This design was run with modified .lib files in place of the original ASAP7 PDK's. Gate delays, capacitances and power were changed (see the excerpt below), so these are not the results of the original ASAP7. The PDK's .lef, .gds and wire RC files are unchanged.

--- src/rtl/run_ctrl.sv ---
// Run sequencer for the single-cycle core: holds the core in reset, enables it,
// watches for the terminal PC or a watchdog expiry, and reports a level done.
module run_ctrl #(
  parameter int D       = 12,
  parameter int CW      = 16,
  parameter int DONE_PC = 256,
  parameter int MAX_CYC = 16'hFFFF,
  parameter int RST_CYC = 2
) (
  input  logic          clk,
  input  logic          reset,
  input  logic          req,
  input  logic [D-1:0]  prog_ctr,
  output logic          core_rst,
  output logic          core_en,
  output logic          busy,
  output logic          done,
  output logic          timeout,
  output logic [CW-1:0] cycles
);

  localparam int RW = (RST_CYC > 1) ? $clog2(RST_CYC) : 1;
  localparam logic [RW-1:0] RST_LOAD = RW'(RST_CYC - 1);
  localparam logic [D-1:0]  DONE_PC_V = D'(DONE_PC);
  localparam logic [CW-1:0] WD_LAST   = CW'(MAX_CYC - 1);

  typedef enum logic [2:0] {
    S_IDLE,
    S_CLEAR,
    S_RUN,
    S_DRAIN,
    S_DONE
  } state_t;

  state_t        state;
  logic [RW-1:0] rst_cnt;

  // NOTE: all state and outputs update with non-blocking assignments in one
  // clocked block, so every output is a flop and reads of 'cycles' below see
  // the pre-increment value.
  always_ff @(posedge clk or negedge reset) begin
    if (!reset) begin
      state    <= S_IDLE;
      core_rst <= 1'b1;
      core_en  <= 1'b0;
      busy     <= 1'b0;
      done     <= 1'b0;
      timeout  <= 1'b0;
      cycles   <= '0;
      rst_cnt  <= '0;
    end else begin
      case (state)
        S_IDLE: begin
          if (req) begin
            state   <= S_CLEAR;
            busy    <= 1'b1;
            cycles  <= '0;
            timeout <= 1'b0;
            rst_cnt <= RST_LOAD;
          end
        end

        S_CLEAR: begin
          if (!req) begin
            state <= S_IDLE;
            busy  <= 1'b0;
          end else if (rst_cnt == '0) begin
            state    <= S_RUN;
            core_rst <= 1'b0;
            core_en  <= 1'b1;
          end else begin
            rst_cnt <= rst_cnt - 1'b1;
          end
        end

        S_RUN: begin
          // The exit cycle is itself a RUN cycle, so count before deciding.
          if (cycles != '1) cycles <= cycles + 1'b1;
          if (!req) begin
            state    <= S_IDLE;
            core_rst <= 1'b1;
            core_en  <= 1'b0;
            busy     <= 1'b0;
          end else if (prog_ctr == DONE_PC_V) begin
            state   <= S_DRAIN;
            core_en <= 1'b0;
            timeout <= 1'b0;
          end else if (cycles == WD_LAST) begin
            state   <= S_DRAIN;
            core_en <= 1'b0;
            timeout <= 1'b1;
          end
        end

        S_DRAIN: begin
          state <= S_DONE;
          busy  <= 1'b0;
          done  <= 1'b1;
        end

        S_DONE: begin
          if (!req) begin
            state    <= S_IDLE;
            done     <= 1'b0;
            core_rst <= 1'b1;
          end
        end

        default: begin
          state    <= S_IDLE;
          core_rst <= 1'b1;
          core_en  <= 1'b0;
          busy     <= 1'b0;
          done     <= 1'b0;
        end
      endcase
    end
  end

endmodule

--- config.mk ---
export PLATFORM = asap7
export DESIGN_NAME = run_ctrl
export DESIGN_NICKNAME = d
export VERILOG_FILES = /design/src/rtl/run_ctrl.sv
export SDC_FILE = /design/constraint.sdc
export NUM_CORES = 1
export LEC_CHECK = 0
export BUFFER_PORTS_ARGS = -buffer_cell BUFx2_ASAP7_75t_R
export CAP_MARGIN = 10
export CORE_AREA = 1 1 8.9 9.1
export CORNER = TC
export CTS_BUF_LIST = BUFx8_ASAP7_75t_R
export DETAILED_ROUTE_END_ITERATION = 8
export DIE_AREA = 0 0 9.9 10.1
export PLACE_DENSITY = 0.68
export SYNTH_ARGS = -nofsm -noshare
export SYNTH_HDL_FRONTEND = slang
export SYNTH_SLANG_ARGS = --single-unit
export TC_NLDM_LIB_FILES = /design/modified/asap7sc7p5t_AO_RVT_TT_nldm_211120.lib /design/modified/asap7sc7p5t_INVBUF_RVT_TT_nldm_220122.lib /design/modified/asap7sc7p5t_OA_RVT_TT_nldm_211120.lib /design/modified/asap7sc7p5t_SIMPLE_RVT_TT_nldm_211120.lib /design/modified/asap7sc7p5t_SEQ_RVT_TT_nldm_220123.lib
--- constraint.sdc ---
# times in ps, capacitances in fF
create_clock -name clk -period 590 [get_ports clk]
set_input_delay 88.5 -clock clk [delete_from_list [all_inputs] [get_ports clk]]
set_output_delay 88.5 -clock clk [all_outputs]
set_load 0.5 [all_outputs]
--- asap7_excerpts/config.mk ---
# Some lines of asap7/config.mk
# A value set with ?= is a default, which the design's own settings replace.
export DONT_USE_CELLS          = *x1p*_ASAP7* *xp*_ASAP7*
export DONT_USE_CELLS          += SDF* ICG*
export PLACE_DENSITY ?= 0.60
export MIN_ROUTING_LAYER       ?= M2
export MIN_CLK_ROUTING_LAYER   ?= M4
export MAX_ROUTING_LAYER       ?= M7
--- asap7_excerpts/tech.lef ---
# Some lines of asap7/lef/asap7_tech_1x_201209.lef
LAYER M2
  TYPE ROUTING ;
  DIRECTION HORIZONTAL ;
  WIDTH 0.018 ;
  PITCH 0.045 0.036 ;
END M2
LAYER M3
  TYPE ROUTING ;
  DIRECTION VERTICAL ;
  PITCH 0.036 ;
  WIDTH 0.018 ;
END M3
LAYER M4
  TYPE ROUTING ;
  DIRECTION HORIZONTAL ;
  PITCH 0.048 ;
  WIDTH 0.024 ;
END M4
LAYER M5
  TYPE ROUTING ;
  DIRECTION VERTICAL ;
  PITCH 0.048 ;
  WIDTH 0.024 ;
END M5
LAYER M6
  TYPE ROUTING ;
  DIRECTION HORIZONTAL ;
  PITCH 0.064 ;
  WIDTH 0.032 ;
END M6
LAYER M7
  TYPE ROUTING ;
  DIRECTION VERTICAL ;
  PITCH 0.064 ;
  WIDTH 0.032 ;
  TYPE ROUTING ;
  DIRECTION VERTICAL ;
END M7
# Some lines of asap7/lef/asap7sc7p5t_28_R_1x_220121a.lef
SITE asap7sc7p5t
  CLASS CORE ;
  SIZE 0.054 BY 0.270 ;
END asap7sc7p5t
--- asap7_excerpts/setRC.tcl ---
# Some lines of asap7/setRC.tcl
# kohm/um and fF/um, for estimates until the routed wires are extracted.
set_layer_rc -layer M2 -resistance 4.62311E-02 -capacitance 1.84542E-01
set_layer_rc -layer M3 -resistance 3.63251E-02 -capacitance 1.53955E-01
set_layer_rc -layer M4 -resistance 2.03083E-02 -capacitance 1.89434E-01
set_layer_rc -layer M5 -resistance 1.93005E-02 -capacitance 1.71593E-01
set_layer_rc -layer M6 -resistance 1.18619E-02 -capacitance 1.76146E-01
set_layer_rc -layer M7 -resistance 1.25311E-02 -capacitance 1.47030E-01
set_wire_rc -signal -resistance 3.23151E-02 -capacitance 1.73323E-01
set_wire_rc -clock -resistance 5.13971E-02 -capacitance 1.44549E-01
--- asap7_excerpts/modified/cells.lib ---
/* Modified .lib (not the original ASAP7 values) */
/* Excerpt of the modified library that the flow read. It holds, for a selection of cell families,
   the type with the most instances after synthesis of run 1. It also covers part of the worst setup
   path after synthesis of run 1. Some of that path's arcs have their delay table, with only the
   index points near the path's slews and loads. The other tables are samples, cut to their first
   index points. Units and nominal conditions, the same in each file, are given once. Everything
   else is left out. */
/* /design/modified/asap7sc7p5t_AO_RVT_TT_nldm_211120.lib (modified) */
library (asap7sc7p5t_AO_RVT_TT_nldm_211120) {
  delay_model : table_lookup;
  capacitive_load_unit (1,ff);
  leakage_power_unit : "1pW";
  time_unit : "1ps";
  voltage_unit : "1V";
  nom_voltage : 0.7;
  lu_table_template (delay_template_7x7_x1) {
    variable_1 : input_net_transition;
    variable_2 : total_output_net_capacitance;
  }
  cell (AO21x1_ASAP7_75t_R) {
    area : 0.08748;
    leakage_power () {
      value : 110.413;
    }
    pin (Y) {
      direction : output;
      function : "(A1 * A2) + (B)";
      timing () {
        related_pin : "A1";
        timing_sense : positive_unate;
        timing_type : combinational;
        cell_rise (delay_template_7x7_x1) {
          index_1 ("5, 10, 20");
          index_2 ("0.72, 1.44");
          values ( \
            "16.8285, 20.1315", \
            "17.9467, 21.2481", \
            "20.0007, 23.3056" \
          );
        }
      }
    }
    pin (A1) {
      direction : input;
      capacitance : 0.639429;
    }
    pin (A2) {
      direction : input;
      capacitance : 0.655523;
    }
    pin (B) {
      direction : input;
      capacitance : 0.656348;
    }
  }
}
/* /design/modified/asap7sc7p5t_INVBUF_RVT_TT_nldm_220122.lib (modified) */
library (asap7sc7p5t_INVBUF_RVT_TT_nldm_211120) {
  lu_table_template (delay_template_7x7_x1) {
    variable_1 : input_net_transition;
    variable_2 : total_output_net_capacitance;
  }
  power_lut_template (power_template_7x7_x1) {
    variable_1 : input_transition_time;
    variable_2 : total_output_net_capacitance;
  }
  cell (BUFx2_ASAP7_75t_R) {
    area : 0.0729;
    leakage_power () {
      value : 105.048;
    }
    pin (Y) {
      direction : output;
      function : "A";
      timing () {
        related_pin : "A";
        timing_sense : positive_unate;
        timing_type : combinational;
        cell_rise (delay_template_7x7_x1) {
          index_1 ("5, 10");
          index_2 ("1.44, 2.88, 5.76");
          values ( \
            "14.2255, 17.0106, 22.0294", \
            "15.7187, 18.4453, 23.5561" \
          );
        }
      }
    }
    pin (A) {
      direction : input;
      capacitance : 0.598392;
    }
  }
  cell (INVx1_ASAP7_75t_R) {
    area : 0.04374;
    leakage_power () {
      value : 43.9966;
    }
    pin (Y) {
      direction : output;
      function : "!A";
      timing () {
        related_pin : "A";
        timing_sense : negative_unate;
        timing_type : combinational;
        cell_rise (delay_template_7x7_x1) {
          index_1 ("5, 10");
          index_2 ("0.72, 1.44");
          values ( \
            "8.21951, 11.7111", \
            "10.3522, 13.8229" \
          );
        }
      }
      internal_power () {
        related_pin : "A";
        rise_power (power_template_7x7_x1) {
          index_1 ("5, 10");
          index_2 ("0.72, 1.44");
          values ( \
            "0.154402, 0.158441", \
            "0.147621, 0.151432" \
          );
        }
      }
    }
    pin (A) {
      direction : input;
      capacitance : 0.588932;
    }
  }
}
/* /design/modified/asap7sc7p5t_OA_RVT_TT_nldm_211120.lib (modified) */
library (asap7sc7p5t_OA_RVT_TT_nldm_211120) {
  lu_table_template (delay_template_7x7_x1) {
    variable_1 : input_net_transition;
    variable_2 : total_output_net_capacitance;
  }
  cell (OA21x2_ASAP7_75t_R) {
    area : 0.10206;
    leakage_power () {
      value : 147.592;
    }
    pin (Y) {
      direction : output;
      function : "(A1 * B) + (A2 * B)";
      timing () {
        related_pin : "A1";
        timing_sense : positive_unate;
        timing_type : combinational;
        cell_rise (delay_template_7x7_x1) {
          index_1 ("5, 10, 20");
          index_2 ("1.44, 2.88");
          values ( \
            "18.9314, 22.2414", \
            "20.2964, 23.6042", \
            "23.2675, 26.5251" \
          );
        }
      }
    }
    pin (A1) {
      direction : input;
      capacitance : 0.776558;
    }
    pin (A2) {
      direction : input;
      capacitance : 0.818847;
    }
    pin (B) {
      direction : input;
      capacitance : 0.801716;
    }
  }
}
/* /design/modified/asap7sc7p5t_SIMPLE_RVT_TT_nldm_211120.lib (modified) */
library (asap7sc7p5t_SIMPLE_RVT_TT_nldm_211120) {
  lu_table_template (delay_template_7x7_x1) {
    variable_1 : input_net_transition;
    variable_2 : total_output_net_capacitance;
  }
  power_lut_template (power_template_7x7_x1) {
    variable_1 : input_transition_time;
    variable_2 : total_output_net_capacitance;
  }
  cell (AND3x1_ASAP7_75t_R) {
    area : 0.08748;
    leakage_power () {
      value : 102.775;
    }
    pin (Y) {
      direction : output;
      function : "(A * B * C)";
      internal_power () {
        related_pin : "C";
        rise_power (power_template_7x7_x1) {
          index_1 ("5, 10");
          index_2 ("0.72, 1.44");
          values ( \
            "0.15384, 0.16055", \
            "0.148781, 0.155184" \
          );
        }
      }
    }
    pin (A) {
      direction : input;
      capacitance : 0.713604;
    }
    pin (B) {
      direction : input;
      capacitance : 0.669148;
    }
    pin (C) {
      direction : input;
      capacitance : 0.668271;
    }
  }
  cell (AND3x2_ASAP7_75t_R) {
    area : 0.10206;
    pin (Y) {
      direction : output;
      function : "(A * B * C)";
      timing () {
        related_pin : "C";
        timing_sense : positive_unate;
        timing_type : combinational;
        cell_rise (delay_template_7x7_x1) {
          index_1 ("10, 20, 40, 80");
          index_2 ("1.44, 2.88, 5.76");
          values ( \
            "25.9333, 29.6563, 35.8326", \
            "27.4808, 31.1963, 37.3843", \
            "30.2791, 34.0369, 40.2358", \
            "34.7003, 38.5478, 44.8695" \
          );
        }
      }
    }
    pin (A) {
      direction : input;
      capacitance : 0.714454;
    }
    pin (B) {
      direction : input;
      capacitance : 0.666474;
    }
    pin (C) {
      direction : input;
      capacitance : 0.706778;
    }
  }
  cell (MAJx2_ASAP7_75t_R) {
    area : 0.13122;
    leakage_power () {
      value : 163.212;
    }
    pin (Y) {
      direction : output;
      function : "(A * B) + (A * C) + (B * C)";
      timing () {
        related_pin : "A";
        timing_sense : positive_unate;
        timing_type : combinational;
        cell_rise (delay_template_7x7_x1) {
          index_1 ("5, 10, 20");
          index_2 ("1.44, 2.88");
          values ( \
            "17.0091, 20.0273", \
            "18.1669, 21.1791", \
            "20.7058, 23.7062" \
          );
        }
      }
    }
    pin (A) {
      direction : input;
      capacitance : 0.561761;
    }
    pin (B) {
      direction : input;
      capacitance : 1.06005;
    }
    pin (C) {
      direction : input;
      capacitance : 0.901469;
    }
  }
  cell (NAND2x1_ASAP7_75t_R) {
    area : 0.08748;
    leakage_power () {
      value : 94.8849;
    }
    pin (Y) {
      direction : output;
      function : "(!A) + (!B)";
      timing () {
        related_pin : "B";
        timing_sense : negative_unate;
        timing_type : combinational;
        cell_rise (delay_template_7x7_x1) {
          index_1 ("20, 40");
          index_2 ("0.72, 1.44");
          values ( \
            "15.7039, 19.8003", \
            "20.9756, 26.5645" \
          );
        }
      }
    }
    pin (A) {
      direction : input;
      capacitance : 0.910968;
    }
    pin (B) {
      direction : input;
      capacitance : 0.911105;
    }
  }
  cell (NOR2x1_ASAP7_75t_R) {
    area : 0.08748;
    leakage_power () {
      value : 120.632;
    }
    pin (Y) {
      direction : output;
      function : "(!A * !B)";
      timing () {
        related_pin : "A";
        timing_sense : negative_unate;
        timing_type : combinational;
        cell_rise (delay_template_7x7_x1) {
          index_1 ("5, 10, 20");
          index_2 ("0.72, 1.44");
          values ( \
            "8.64141, 11.2537", \
            "10.0414, 12.6743", \
            "12.2642, 15.1939" \
          );
        }
      }
    }
    pin (A) {
      direction : input;
      capacitance : 1.00136;
    }
    pin (B) {
      direction : input;
      capacitance : 1.01718;
    }
  }
  cell (OR4x1_ASAP7_75t_R) {
    area : 0.10206;
    leakage_power () {
      value : 79.0559;
    }
    pin (Y) {
      direction : output;
      function : "(A) + (B) + (C) + (D)";
      timing () {
        related_pin : "D";
        timing_sense : positive_unate;
        timing_type : combinational;
        cell_fall (delay_template_7x7_x1) {
          index_1 ("20, 40");
          index_2 ("1.44, 2.88, 5.76");
          values ( \
            "50.1723, 57.7591, 70.4612", \
            "54.0827, 61.631, 74.3292" \
          );
        }
      }
    }
    pin (A) {
      direction : input;
      capacitance : 0.780989;
    }
    pin (B) {
      direction : input;
      capacitance : 0.72293;
    }
    pin (C) {
      direction : input;
      capacitance : 0.717588;
    }
    pin (D) {
      direction : input;
      capacitance : 0.743074;
    }
  }
  cell (OR4x2_ASAP7_75t_R) {
    area : 0.11664;
    pin (Y) {
      direction : output;
      function : "(A) + (B) + (C) + (D)";
      timing () {
        related_pin : "C";
        timing_sense : positive_unate;
        timing_type : combinational;
        cell_fall (delay_template_7x7_x1) {
          index_1 ("20, 40");
          index_2 ("5.76, 11.52");
          values ( \
            "68.9642, 82.7599", \
            "73.3729, 87.1828" \
          );
        }
      }
    }
    pin (A) {
      direction : input;
      capacitance : 0.77847;
    }
    pin (B) {
      direction : input;
      capacitance : 0.722566;
    }
    pin (C) {
      direction : input;
      capacitance : 0.718304;
    }
    pin (D) {
      direction : input;
      capacitance : 0.741117;
    }
  }
  cell (OR5x2_ASAP7_75t_R) {
    area : 0.13122;
    pin (Y) {
      direction : output;
      function : "(A) + (B) + (C) + (D) + (E)";
      timing () {
        related_pin : "C";
        timing_sense : positive_unate;
        timing_type : combinational;
        cell_fall (delay_template_7x7_x1) {
          index_1 ("10, 20, 40");
          index_2 ("2.88, 5.76");
          values ( \
            "68.5466, 77.8819", \
            "70.9016, 80.2529", \
            "75.2974, 84.651" \
          );
        }
      }
    }
    pin (A) {
      direction : input;
      capacitance : 0.677408;
    }
    pin (B) {
      direction : input;
      capacitance : 0.615016;
    }
    pin (C) {
      direction : input;
      capacitance : 0.612601;
    }
    pin (D) {
      direction : input;
      capacitance : 0.614589;
    }
    pin (E) {
      direction : input;
      capacitance : 0.663113;
    }
  }
  cell (TIEHIx1_ASAP7_75t_R) {
    area : 0.04374;
    leakage_power () {
      value : 0.859296;
    }
    pin (H) {
      direction : output;
      function : "1";
    }
  }
  cell (XNOR2x2_ASAP7_75t_R) {
    area : 0.16038;
    leakage_power () {
      value : 231.806;
    }
    pin (Y) {
      direction : output;
      function : "(A * B) + (!A * !B)";
      timing () {
        related_pin : "A";
        timing_sense : positive_unate;
        timing_type : combinational;
        when : "B";
        cell_rise (delay_template_7x7_x1) {
          index_1 ("5, 10");
          index_2 ("1.44, 2.88, 5.76");
          values ( \
            "29.9411, 34.9941, 43.6717", \
            "31.5197, 36.5721, 45.2514" \
          );
        }
      }
    }
    pin (A) {
      direction : input;
      capacitance : 1.25472;
    }
    pin (B) {
      direction : input;
      capacitance : 1.21305;
    }
  }
}
/* /design/modified/asap7sc7p5t_SEQ_RVT_TT_nldm_220123.lib (modified) */
library (asap7sc7p5t_SEQ_RVT_TT_nldm_220123) {
  lu_table_template (delay_template_7x7) {
    variable_1 : input_net_transition;
    variable_2 : total_output_net_capacitance;
  }
  power_lut_template (passive_power_template_7x1) {
    variable_1 : input_transition_time;
  }
  cell (DFFASRHQNx1_ASAP7_75t_R) {
    area : 0.37908;
    leakage_power () {
      value : 427.061;
    }
    pin (QN) {
      direction : output;
      function : "IQN";
      timing () {
        related_pin : "CLK";
        timing_sense : non_unate;
        timing_type : rising_edge;
        cell_fall (delay_template_7x7) {
          index_1 ("5, 10");
          index_2 ("2.88, 5.76, 11.52");
          values ( \
            "60.4945, 72.5808, 92.034", \
            "62.0509, 74.1371, 93.5946" \
          );
        }
      }
    }
    pin (CLK) {
      direction : input;
      capacitance : 0.55085;
      internal_power () {
        when : "(!D * !RESETN * !SETN * !QN)";
        rise_power (passive_power_template_7x1) {
          index_1 ("5, 10, 20");
          values ( \
            "0.317747, 0.314289, 0.308481" \
          );
        }
      }
    }
    pin (D) {
      direction : input;
      capacitance : 0.668398;
    }
    pin (RESETN) {
      direction : input;
      capacitance : 0.88035;
    }
    pin (SETN) {
      direction : input;
      capacitance : 1.28455;
    }
    ff (IQN,IQNN) {
      clear : "!SETN";
      clocked_on : "CLK";
      next_state : "!D";
      preset : "!RESETN";
    }
  }
}
(results with the modified .lib)
Cells and area after synthesis of run 1, for the excerpt's cell types
cells by type
  cell                           count  area (um2)
  INVx1                          28     1.225
  DFFASRHQNx1                    25     9.477
  AND3x1                         14     1.225
  AO21x1                         14     1.225
  NAND2x1                        11     0.962
  OR4x1                          8      0.816
  NOR2x1                         6      0.525
  OA21x2                         4      0.408
  BUFx2                          4      0.292
  XNOR2x2                        1      0.160
  MAJx2                          1      0.131
  OR5x2                          1      0.131
  OR4x2                          1      0.117
  AND3x2                         1      0.102
  TIEHIx1                        1      0.044
  types not in the excerpt (12)  40     4.199
  total                          160    21.039

Cell delays on the worst setup path before layout of run 1
Ideal clock, no wire load.

launch
  path kind = register -> register
  launch clock arrival = 0.0 ps

arcs
  cell         timing arc  edges         slew at the input (ps)  load (fF)  cell delay (ps)
  DFFASRHQNx1  CLK -> QN   rise -> fall  0.0                     3.40       61.1
  OR4x2        C -> Y      fall -> fall  37.3                    6.40       74.3
  OR5x2        C -> Y      fall -> fall  39.9                    4.42       80.3
  OR4x1        D -> Y      fall -> fall  35.9                    1.57       53.9
  NAND2x1      B -> Y      fall -> rise  23.4                    0.71       16.5
  AND3x2       C -> Y      rise -> rise  22.8                    0.67       25.9

at the end point
  arrival = 312.0 ps
  required time = 572.8 ps
  path slack = 260.8 ps

(results with the modified .lib)
==> results of run 1 <==
where the power goes:
| group | switching, mW | total [mW] | internal [mW] | leakage (nW) |
|---|---|---|---|---|
| Combinational | 0.0386 | 0.0757 | 0.0371 | 13.1 |
| Sequential | 0.0122 | 0.0660 | 0.0538 | 5.54 |
| Clock | 0.0189 | 0.0418 | 0.0229 | 0.661 |
registers in the layout (all words and copies together), names as in the netlist:
signal    cells
timeout       1
state         3
done          1
cycles       16
rst_cnt       1
busy          1
core_en       1
core_rst      1
final cells by class:
type / instances / area share [%]
Tie cell: 25 / 4.10
Sequential cell: 25 / 35.5
Timing Repair Buffer: 35 / 9.57
Clock inverter: 1 / 0.383
Clock buffer: 3 / 1.97
Multi-Input combinational cell: 102 / 37.5
Inverter: 28 / 4.59
Tap cell: 58 / 6.34
final timing paths:
kind,startpoint,end,slack [ps]
max,cycles[2],cycles[12],244
min,rst_cnt,rst_cnt,58
max reg2reg,cycles[2],cycles[12],244
min reg2reg,rst_cnt,rst_cnt,58
max in group asynchronous,reset,core_rst,478
min in group asynchronous,reset,cycles[2],65
worst register-to-register path: stages (launching register included):
cell and delay [ps]:
DFFASRHQNx1 69, OR4x2 78, OR5x2 84, OR4x1 57, NAND2x1 18, AND3x2 26
cells by family (layout without fill, tap and decap cells):
group | Yosys count | in the layout | share of synthesized area [%]
AO/OA/AOI/OAI | 30 | 30 | 14.7
adder cells (fa/ha/maj) | 1 | 1 | 0.624
other | 1 | 25 | 0.208
flip-flops | 25 | 25 | 45.0
XOR/XNOR | 1 | 1 | 0.762
buffers and inverters | 32 | 67 | 7.21
AND/OR/NAND/NOR | 70 | 70 | 31.5
layer usage:
| layer | share of wire (%) | vias to the layer above |
|---|---|---|
| M7 | 0 | - |
| M4 | 9.7 | 23 |
| M3 | 48 | 80 |
| M1 | - | 643 |
| M6 | 0 | 0 |
| M2 | 36 | 867 |
| M5 | 5.4 | 0 |
layout by cell type, fill, tap and decap left out, types with 4 or more instances in the layout:
cell type | Yosys | final
AND2x2 | 9 | 9
AND3x1 | 14 | 14
AO21x1 | 14 | 14
AO32x1 | 5 | 5
BUFx2 | 4 | 35
DFFASRHQNx1 | 25 | 25
INVx1 | 28 | 28
NAND2x1 | 11 | 11
NOR2x1 | 6 | 6
OA21x2 | 4 | 4
OR2x2 | 4 | 4
OR3x1 | 7 | 7
OR4x1 | 8 | 8
OR5x1 | 4 | 4
TIEHIx1 | 1 | 25
==> results.md, run 1 <==
- Final Non-Filler Cells: between 200 and 300
- Final WL: 404 um
- Worst path depth: 5
- CTS tree: built
- Library cells used by synthesis: 27
- Setup ws final: about 240 ps
- Pwr dens: between 6000 and 7000 nW/um^2
- Critical path required time: ~600 ps
- Reg clk slew, reported paths: about 17 ps
- Crit start category: register
- Power Total: approximately 0.18 mW
- Worst Skew: about 2.3 ps
- Synth area leaders: DFFASRHQNx1 45%, AND3x1 5.8%, AO21x1 5.8%
- Worst path max stage delay: 83 ps
- # fillers: 343
- Vias in the first global route: between 1500 and 2000
- Worst slew pin tran: 129 ps
- Fin crit period: 346 ps
- H-tree depth: 1
- Yosys top cell by area: DFFASRHQNx1
- Routed wl M3: 195 um
- GRT Max-Usage Layer: M3
- CP max stage cell: OR5x2
- Seq cells post-synth: 25
- Post-route DRC: 0
- Final Core Density: around 43%
- Pins Over Slew Limit: 0
- WS Path Type: register to register
- Place WS: roughly 250 ps
- Syn Std Cell Area: 21.0 um^2
- Boundary Pins: 36
- Crit Path Max Fanout: 8
- Post-CTS sizing: 0
- Main synth FF type: DFFASRHQNx1
- GR Overflow Total: 0
- Total CTS buffers: 3
- Max clock buf depth: 2
- Final hold vios: 0
- Post-route M2 wirelength: roughly 150 um
- GP Congestion: a little over 0.5
- I/O Buffers: 35
- Worst reg2reg path depth: 5
- Clock root cell: BUFx8
- Total negative slack: 0 ps
- First-pass GRT wire length: approximately 660 um
- CP bufs+invs: 0
- Largest net degree at the start of global routing: 26
- Async set-reset flop share out of synthesis: between 90% and 100%
- Post-CTS setup buffer count: 0
- Tcrit/Tclk final: roughly three fifths
- Cells after Synth: 160
- CP arrival: 370 ps
- Share of cells above drive strength 1: 28.3%
- Placed Cells incl. Taps: between 200 and 300
- WHS Path Cells: 1
- Synth top area share: between 40% and 50%
- Final ANT Viol Nets: 0
- DRT iter0 DRCs: 20
- Mean Syn Cell Area: 0.131 um^2
- Fin area: around 27 um^2
- RSZ-0062 raised after global routing: no
- Die width: between 9 and 10 um
- Initial Utilization: between 30% and 40%
- # diodes: 0
- Final setup vio count: 0
- CTS Sinks: 25
- Cell Chain, Critical Path: OR4x2 > OR5x2 > OR4x1 > NAND2x1 > AND3x2
- Area taken by multi-input logic gates: 10.0 um^2
- Row count: 29
- Post-synth top cells: 28 x INVx1, 25 x DFFASRHQNx1, 14 x AND3x1, 14 x AO21x1, 11 x NAND2x1
- GR Layer Usage M3: 10.4%
- Worst setup EP type: register
- Status: finished clean
- GRT Overall Usage: around 5%
- Die area: around 100 um^2
- Register area: between 9 and 10 um^2
- Die Y: slightly above 10 um
- Via Count: 1613
- Wirelength per Cell: about 1.5 um
- Ys Warns: 1
- Post-DP HPWL: around 320 um
- Worst slew margin: ~60%
- Most common cell in the netlist: INVx1
- Core box area: 61.3 um^2
- Worst Hold Class: register to register
- Max VDD drop: just over 2 mV
- DRT Pass-1 Iters: 3
- Worst hold slack: a little under 60 ps
- Hold Buf Count CTS: 0
- Dpl cell area: 26.0 um^2
- Max cap viols: 0
- Grt M4 use: approximately 2.1%
- Sequential area share after synthesis: between 40% and 50%
- M4 wire len: between 30 and 40 um
- Worst-Skew Late Latency: about 40 ps
- Max Fclk: 2890 MHz
- M2 Use GR: between 9 and 10%
- Crit path max-delay family: simple AND/OR/NAND/NOR gates
- Synthesis-to-layout area growth: 26.7%
- Leak: approximately 19 nW
- Final nets: between 200 and 250
- Drt via density: approximately 5.8
Note: power is estimated with default switching activity, not from simulation.
==> run 2: changes to the inputs <==
--- a/config.mk
+++ b/config.mk
@@ -12,7 +12,7 @@
 export CTS_BUF_LIST = BUFx8_ASAP7_75t_R
 export DETAILED_ROUTE_END_ITERATION = 8
 export DIE_AREA = 0 0 9.9 10.1
-export PLACE_DENSITY = 0.68
+export PLACE_DENSITY = 0.7
 export SYNTH_ARGS = -nofsm -noshare
 export SYNTH_HDL_FRONTEND = slang
 export SYNTH_SLANG_ARGS = --single-unit
==> constraint.sdc (replaced) <==
# times in ps, capacitances in fF
create_clock -name clk -period 305 [get_ports clk]
set_input_delay 45.75 -clock clk [delete_from_list [all_inputs] [get_ports clk]]
set_output_delay 45.75 -clock clk [all_outputs]
set_load 0.5 [all_outputs]
(results with the modified .lib)
==> run 2 against run 1 <==
Against the previous run:
- the run now ends with negative setup slack unresolved
- first-iteration DRC count rose by 5.0%
- flip-flop and latch count unchanged
- final cell count grew 9.4%
- combinational power rose by 130%
- global-route usage increased by 0.30 points
- clock power grew 82%
- worst hold slack worse by 37 ps
- register-to-register slack lost 240 ps
- critical path depth did not move
- maximum frequency rose by 13%
- sequential share of layout area decreased by 2.8 points
- critical path type unchanged
- critical endpoint unchanged
- largest cell class unchanged
- largest power group unchanged
==> results.md, run 2 (synthesized netlist as in run 1, its figures left out) <==
- Status: finished with violations
- Failing checks: negative setup slack
- Boundary Pins: 36 (unchanged)
- GR Overflow Total: 0 (unchanged)
- Worst-Skew Late Latency: 39 ps (about the same)
- Vias in the first global route: 1655 (+5.8%)
- I/O Buffers: 35 (unchanged)
- Largest net degree at the start of global routing: 26 (unchanged)
- Worst reg2reg path depth: 5 (unchanged)
- Tcrit/Tclk final: 100% (+42 points)
- Crit Path Max Fanout: 5 (-3)
- Crit path max-delay family: simple AND/OR/NAND/NOR gates
- Synthesis-to-layout area growth: 37.6%
- Final hold vios: 0 (unchanged)
- First-pass GRT wire length: 688 um (+4.6%)
- Post-CTS sizing: 0 (unchanged)
- CTS tree: built
- Final nets: 261 (+11%)
- Total negative slack: -1.26 ps (-1.26 ps)
- GP Congestion: 0.559 (+8.0%)
- Critical path required time: 328 ps (-285 ps)
- Worst Hold Class: input pin to asynchronous set/reset pin
- Setup ws final: -1.26 ps (-245 ps)
- H-tree depth: 1 (unchanged)
- Worst Skew: 2.56 ps (+0.216 ps)
- CP arrival: 330 ps (-40 ps)
- Max FFs per register: 16 (unchanged)
- Worst slew pin tran: 119 ps (-10.5 ps)
- Final Core Density: 47.2% (+3.7 points)
- GRT Overall Usage: 5.28% (+0.30 points)
- Combinational power share: 47.5% (+6.3 points)
- DRT iter0 DRCs: 21 (+5.0%)
- Worst setup EP type: register
- Die Y: 10.1 um (unchanged)
- Drt via density: 5.71 (-1.9%)
- Clock root cell: BUFx8
- CP bufs+invs: 0 (unchanged)
- Worst path max stage delay: 79 ps (-5 ps)
- RSZ-0062 raised after global routing: yes
- DRT Pass-1 Iters: 3 (unchanged)
- Die width: 9.90 um (unchanged)
- Post-route DRC: 0 (unchanged)
- Internal: 0.233 mW (+100%)
- Worst path depth: 5 (unchanged)
- Worst slew margin: 62.8% (+3.3 points)
- Post-DP HPWL: 343 um (+8.5%)
- Final ANT Viol Nets: 0 (unchanged)
- Net Switching: 0.134 mW (+92%)
- Share of cells above drive strength 1: 35.9% (+7.6 points)
- CTS Sinks: 25 (unchanged)
- Clk network pwr share: 20.8% (-2.0 points)
- Final setup vio count: 1 (+1)
- Max VDD drop: 4.16 mV (+100%)
- Final WL: 421 um (+4.2%)
- Crit start category: register
- Power Total: 0.367 mW (+100%)
- Switching Share: 36.5% (-1.4 points)
- Pwr dens: 12700 nW/um^2 (+84%)
- Cell Chain, Critical Path: OR4x2 > OR5x2 > OR4x1 > NAND2x1 > AND3x2
- Die area: 100 um^2 (unchanged)
- # diodes: 0 (unchanged)
- WS Path Type: register to register
- Most frequent cells in the layout: 35 x BUFx2, 29 x INVx1, 25 x DFFASRHQNx1, 25 x TIEHIx1, 25 x BUFx3
- Row count: 29 (unchanged)
- Via Count: 1731 (+7.3%)
- Worst hold slack: 20.7 ps (-37.1 ps)
- Reg clk slew, reported paths: 16 ps (about the same)
- Place WS: 1.69 ps (-244 ps)
- Reg power frac: 31.7% (-4.3 points)
- Core box area: 61.3 um^2 (unchanged)
- Total CTS buffers: 3 (unchanged)
- Pins Over Slew Limit: 0 (unchanged)
- CP max stage cell: OR5x2
- Top flop regs: cycles: 16 flops, state: 3 flops
- Max Fclk: 3270 MHz (+13%)
- Max cap viols: 0 (unchanged)
- Most common cell after layout, fill and taps aside: BUFx2
- Leak: 23.3 nW (+21%)
- Top reg by flops: cycles
- Fin crit period: 306 ps (-40.2 ps)
- Initial Utilization: 34.3% (unchanged)
- Max clock buf depth: 2 (unchanged)
- Wirelength per Cell: 1.39 um (-4.7%)
[run 2: cell count changes in the layout (fill, tap and decap cells not counted)]
cell,previous run,this run
INVx1,28,29
INVx5,1,0
AO21x2,0,1
BUFx3,0,25
AO21x1,14,13
BUFx6f,0,1
[run 2: area by class of cell]
type | count | area [um^2]
clock buffer | 3 | 0.525
clock inverter | 1 | 0.0437
fill | 339 | 32.4
inverter | 28 | 1.22
multi-input combinational | 102 | 10.0
sequential | 25 | 9.48
tap | 58 | 1.69
tie | 25 | 1.09
timing repair buffer | 61 | 4.88
[run 2: metal layers]
metal  vias up  track usage (%)  wire [um]
M7           -                0          0
M2         909             10.7        150
M4          26             1.62         39
M6           0                0          0
M5           0             1.94         21
M3         101             11.4        210
M1         695                -          -
[run 2: final timing paths]
path                              end  slack, ps       from
setup / recovery           cycles[12]         -1  cycles[3]
setup reg to reg           cycles[12]         -1  cycles[3]
min in group clk             state[1]         29        req
hold reg to reg               rst_cnt         58    rst_cnt
hold / removal                   busy         21      reset
max in group asynchronous    core_rst        239      reset
[run 2: power groups by stage]
| stage | registers [mW] | clock network, mW | logic, mW |
|---|---|---|---|
| after floorplan | 0.117 | 0 | 0.136 |
| after global placement | 0.118 | 0 | 0.173 |
| after detailed placement | 0.118 | 0 | 0.174 |
| after CTS | 0.116 | 0.0768 | 0.175 |
| after global routing | 0.117 | 0.0801 | 0.182 |
| final | 0.116 | 0.0761 | 0.174 |
[run 2: metrics by stage]
| stage | instance area, um^2 | instances |
|---|---|---|
| after floorplan | 22.1 | 184 |
| after global placement | 28.3 | 298 |
| after detailed placement | 28.3 | 298 |
| after CTS | 28.9 | 302 |
| after global routing | 29.0 | 303 |
| final | 29.0 | 303 |
[run 2: repair_timing]
item                       4_1_cts  5_1_grt
setup buffers                    0        1
hold buffers                     0        0
setup endpoints to repair        0        1
hold endpoints to repair         0        0
==> run 3: changes to the inputs <==
--- a/config.mk
+++ b/config.mk
@@ -13,6 +13,8 @@
 export DETAILED_ROUTE_END_ITERATION = 8
 export DIE_AREA = 0 0 9.9 10.1
 export PLACE_DENSITY = 0.7
+export REMOVE_ABC_BUFFERS = 1
+export SLEW_MARGIN = 20
 export SYNTH_ARGS = -nofsm -noshare
 export SYNTH_HDL_FRONTEND = slang
 export SYNTH_SLANG_ARGS = --single-unit
(results with the modified .lib)
==> run 3 against run 2 <==
Against the previous run:
- the flow now finishes without violations
- design area is 0.96% higher
- clock power is 0.5% higher
- flip-flop and latch count stayed put
- maximum frequency is 0.49% higher
- clock skew is 0.36 ps lower
- highest routed layer unchanged
==> results.md, run 3 (synthesized netlist as in run 1, its figures left out) <==
- Top flop regs: cycles: 16 flops, state: 3 flops
- Post-DP HPWL: 345 um (+0.70%)
- Die area: 100 um^2 (unchanged)
- # diodes: 0 (unchanged)
- M4 wire len: 34 um (-13%)
- Worst Skew: 2.20 ps (-0.361 ps)
- Worst reg2reg path depth: 5 (unchanged)
- Clock root cell: BUFx8
- Worst slew margin: 62.7% (-0.10 points)
- Drt via density: 5.66 (-0.96%)
- Synthesis-to-layout area growth: 38.9%
- GR Overflow Total: 0 (unchanged)
- DRT Pass-1 Iters: 2 (-1)
- Top reg by flops: cycles
- Vias in the first global route: 1672 (+1.0%)
- Reg clk slew, reported paths: 15 ps (about the same)
- Worst slew pin tran: 119 ps (+0.320 ps)
- Routed wl M3: 212 um (+0.95%)
- Post-route M2 wirelength: 165 um (+10%)
- Max FFs per register: 16 (unchanged)
- Share of cells above drive strength 1: 36.5% (+0.63 points)
- Max VDD drop: 3.20 mV (-23%)
- M2 Use GR: 11.8% (+1.1 points)
- DRT iter0 DRCs: 42 (+100%)
- Final WL: 431 um (+2.4%)
- R2r setup slk: 0.2 ps (+2 ps)
- Worst hold slack: 22.9 ps (+2.16 ps)
- GRT Overall Usage: 5.54% (+0.25 points)
- Crit start category: register
- Final setup vio count: 0 (-1)
- Boundary Pins: 36 (unchanged)
- Die width: 9.90 um (unchanged)
- CP arrival: 328 ps (-2 ps)
- Final ANT Viol Nets: 0 (unchanged)
- I/O Buffers: 35 (unchanged)
- CTS tree: built
- Largest net degree at the start of global routing: 26 (unchanged)
- FF-to-FF End: cycles[12]
- # fillers: 352 (+3.8%)
- Most frequent cells in the layout: 35 x BUFx2, 30 x BUFx3, 29 x INVx1
- Worst setup EP type: register
- Post-route DRC: 0 (unchanged)
- Tcrit/Tclk final: 99.9% (-0.49 points)
- Via Count: 1737 (+0.35%)
- Worst Hold Class: input pin to asynchronous set/reset pin
- WS Path Type: register to register
- First-pass GRT wire length: 716 um (+4.1%)
- Core box area: 61.3 um^2 (unchanged)
- Status: finished clean
- Die Y: 10.1 um (unchanged)
- Max cap viols: 0 (unchanged)
- Power Total: 0.375 mW (+2.3%)
- Wirelength per Cell: 1.40 um (+1.0%)
- Worst-Skew Late Latency: 39 ps (about the same)
- Final nets: 265 (+1.5%)
- Total CTS buffers: 3 (unchanged)
- Hold Buf Count CTS: 0 (unchanged)
- Pins Over Slew Limit: 0 (unchanged)
- CTS Sinks: 25 (unchanged)
- Max Fclk: 3280 MHz (+0.49%)
- GRT Max-Usage Layer: M2
- Critical path required time: 328 ps (about the same)
- R2R Path Start: cycles[7]
- Row count: 29 (unchanged)
- Total negative slack: 0 ps (+1.26 ps)
- Initial Utilization: 34.3% (unchanged)
- Fin crit period: 305 ps (-1.51 ps)
- Leak: 23.6 nW (+1.3%)
- Crit Path Max Fanout: 5 (unchanged)
- GP Congestion: 0.578 (+3.4%)
- GR Layer Usage M3: 11.4% (-0.032 points)
- Final hold vios: 0 (unchanged)
- Most common cell after layout, fill and taps aside: BUFx2
- Max clock buf depth: 2 (unchanged)
- Grt M4 use: 1.62% (unchanged)
- Pwr dens: 12800 nW/um^2 (+1.3%)
- Post-CTS sizing: 0 (unchanged)
- RSZ-0062 raised after global routing: yes
- H-tree depth: 1 (unchanged)
[run 3: cell count changes in the layout (fill, tap and decap cells not counted), sizes merged]
cell and change:
BUF +4
[run 3: worst max-delay path by stage]
stage | start | end | slack [ps] | depth (start not counted)
global route | cycles[7] | cycles[12] | -8 | 5
floorplan | cycles[2] | cycles[12] | -26 | 5
CTS | cycles[4] | cycles[12] | -0.2 | 5
global placement | cycles[3] | cycles[12] | -2 | 5
detailed placement | cycles[3] | cycles[12] | -4 | 5
finish | cycles[7] | cycles[12] | 0.2 | 5
[run 3: metrics by stage]
step           worst slack (ps)  instances  area (um^2)  util [%]
3_5_place_dp              -4.04        300         28.4      46.3
4_1_cts                  -0.205        305         29.1      47.4
3_3_place_gp              -1.53        300         28.4      46.3
2_1_floorplan             -26.0        180         21.8         -
6_report                  0.247        307         29.2      47.7
5_1_grt                   -7.62        307         29.2      47.7
[run 3: critical path: stages, from the launching register on]
cell and delay [ps]:
DFFASRHQNx1 57, OR4x1 59, OR5x2 80, OR4x1 51, NAND2x1 17, AND3x2 25
[run 3: timing repair]
action / 4_1_cts / 5_1_grt
pin swaps: 3 / 5
endpoints found under the hold margin: 0 / 0
setup endpoints to repair: 1 / 4
cloned: 0 / 0
setup buffers: 1 / 2
[run 3: metal layers]
metal  up-vias  part of all wire [%]
M7           -                     0
M6           0                     0
M5           0                   4.4
M4          25                   7.9
M3          77                    49
M2         932                    38
M1         703                     -
[run 3: cell type report]
type	count	area (um^2)	share of cell area (%)
Timing Repair Buffer	65	5.18	17.7
Clock buffer	3	0.525	1.80
Clock inverter	1	0.0437	0.150
Multi-Input combinational cell	102	10.0	34.2
Inverter	28	1.22	4.19
Tap cell	58	1.69	5.79
Sequential cell	25	9.48	32.4
Tie cell	25	1.09	3.74
[run 3: power by group]
group | internal, mW | total [mW] | switching (mW)
combinational | 0.0918 | 0.182 | 0.0900
sequential | 0.104 | 0.116 | 0.0123
clock | 0.0424 | 0.0765 | 0.0340
total | 0.238 | 0.375 | 0.136
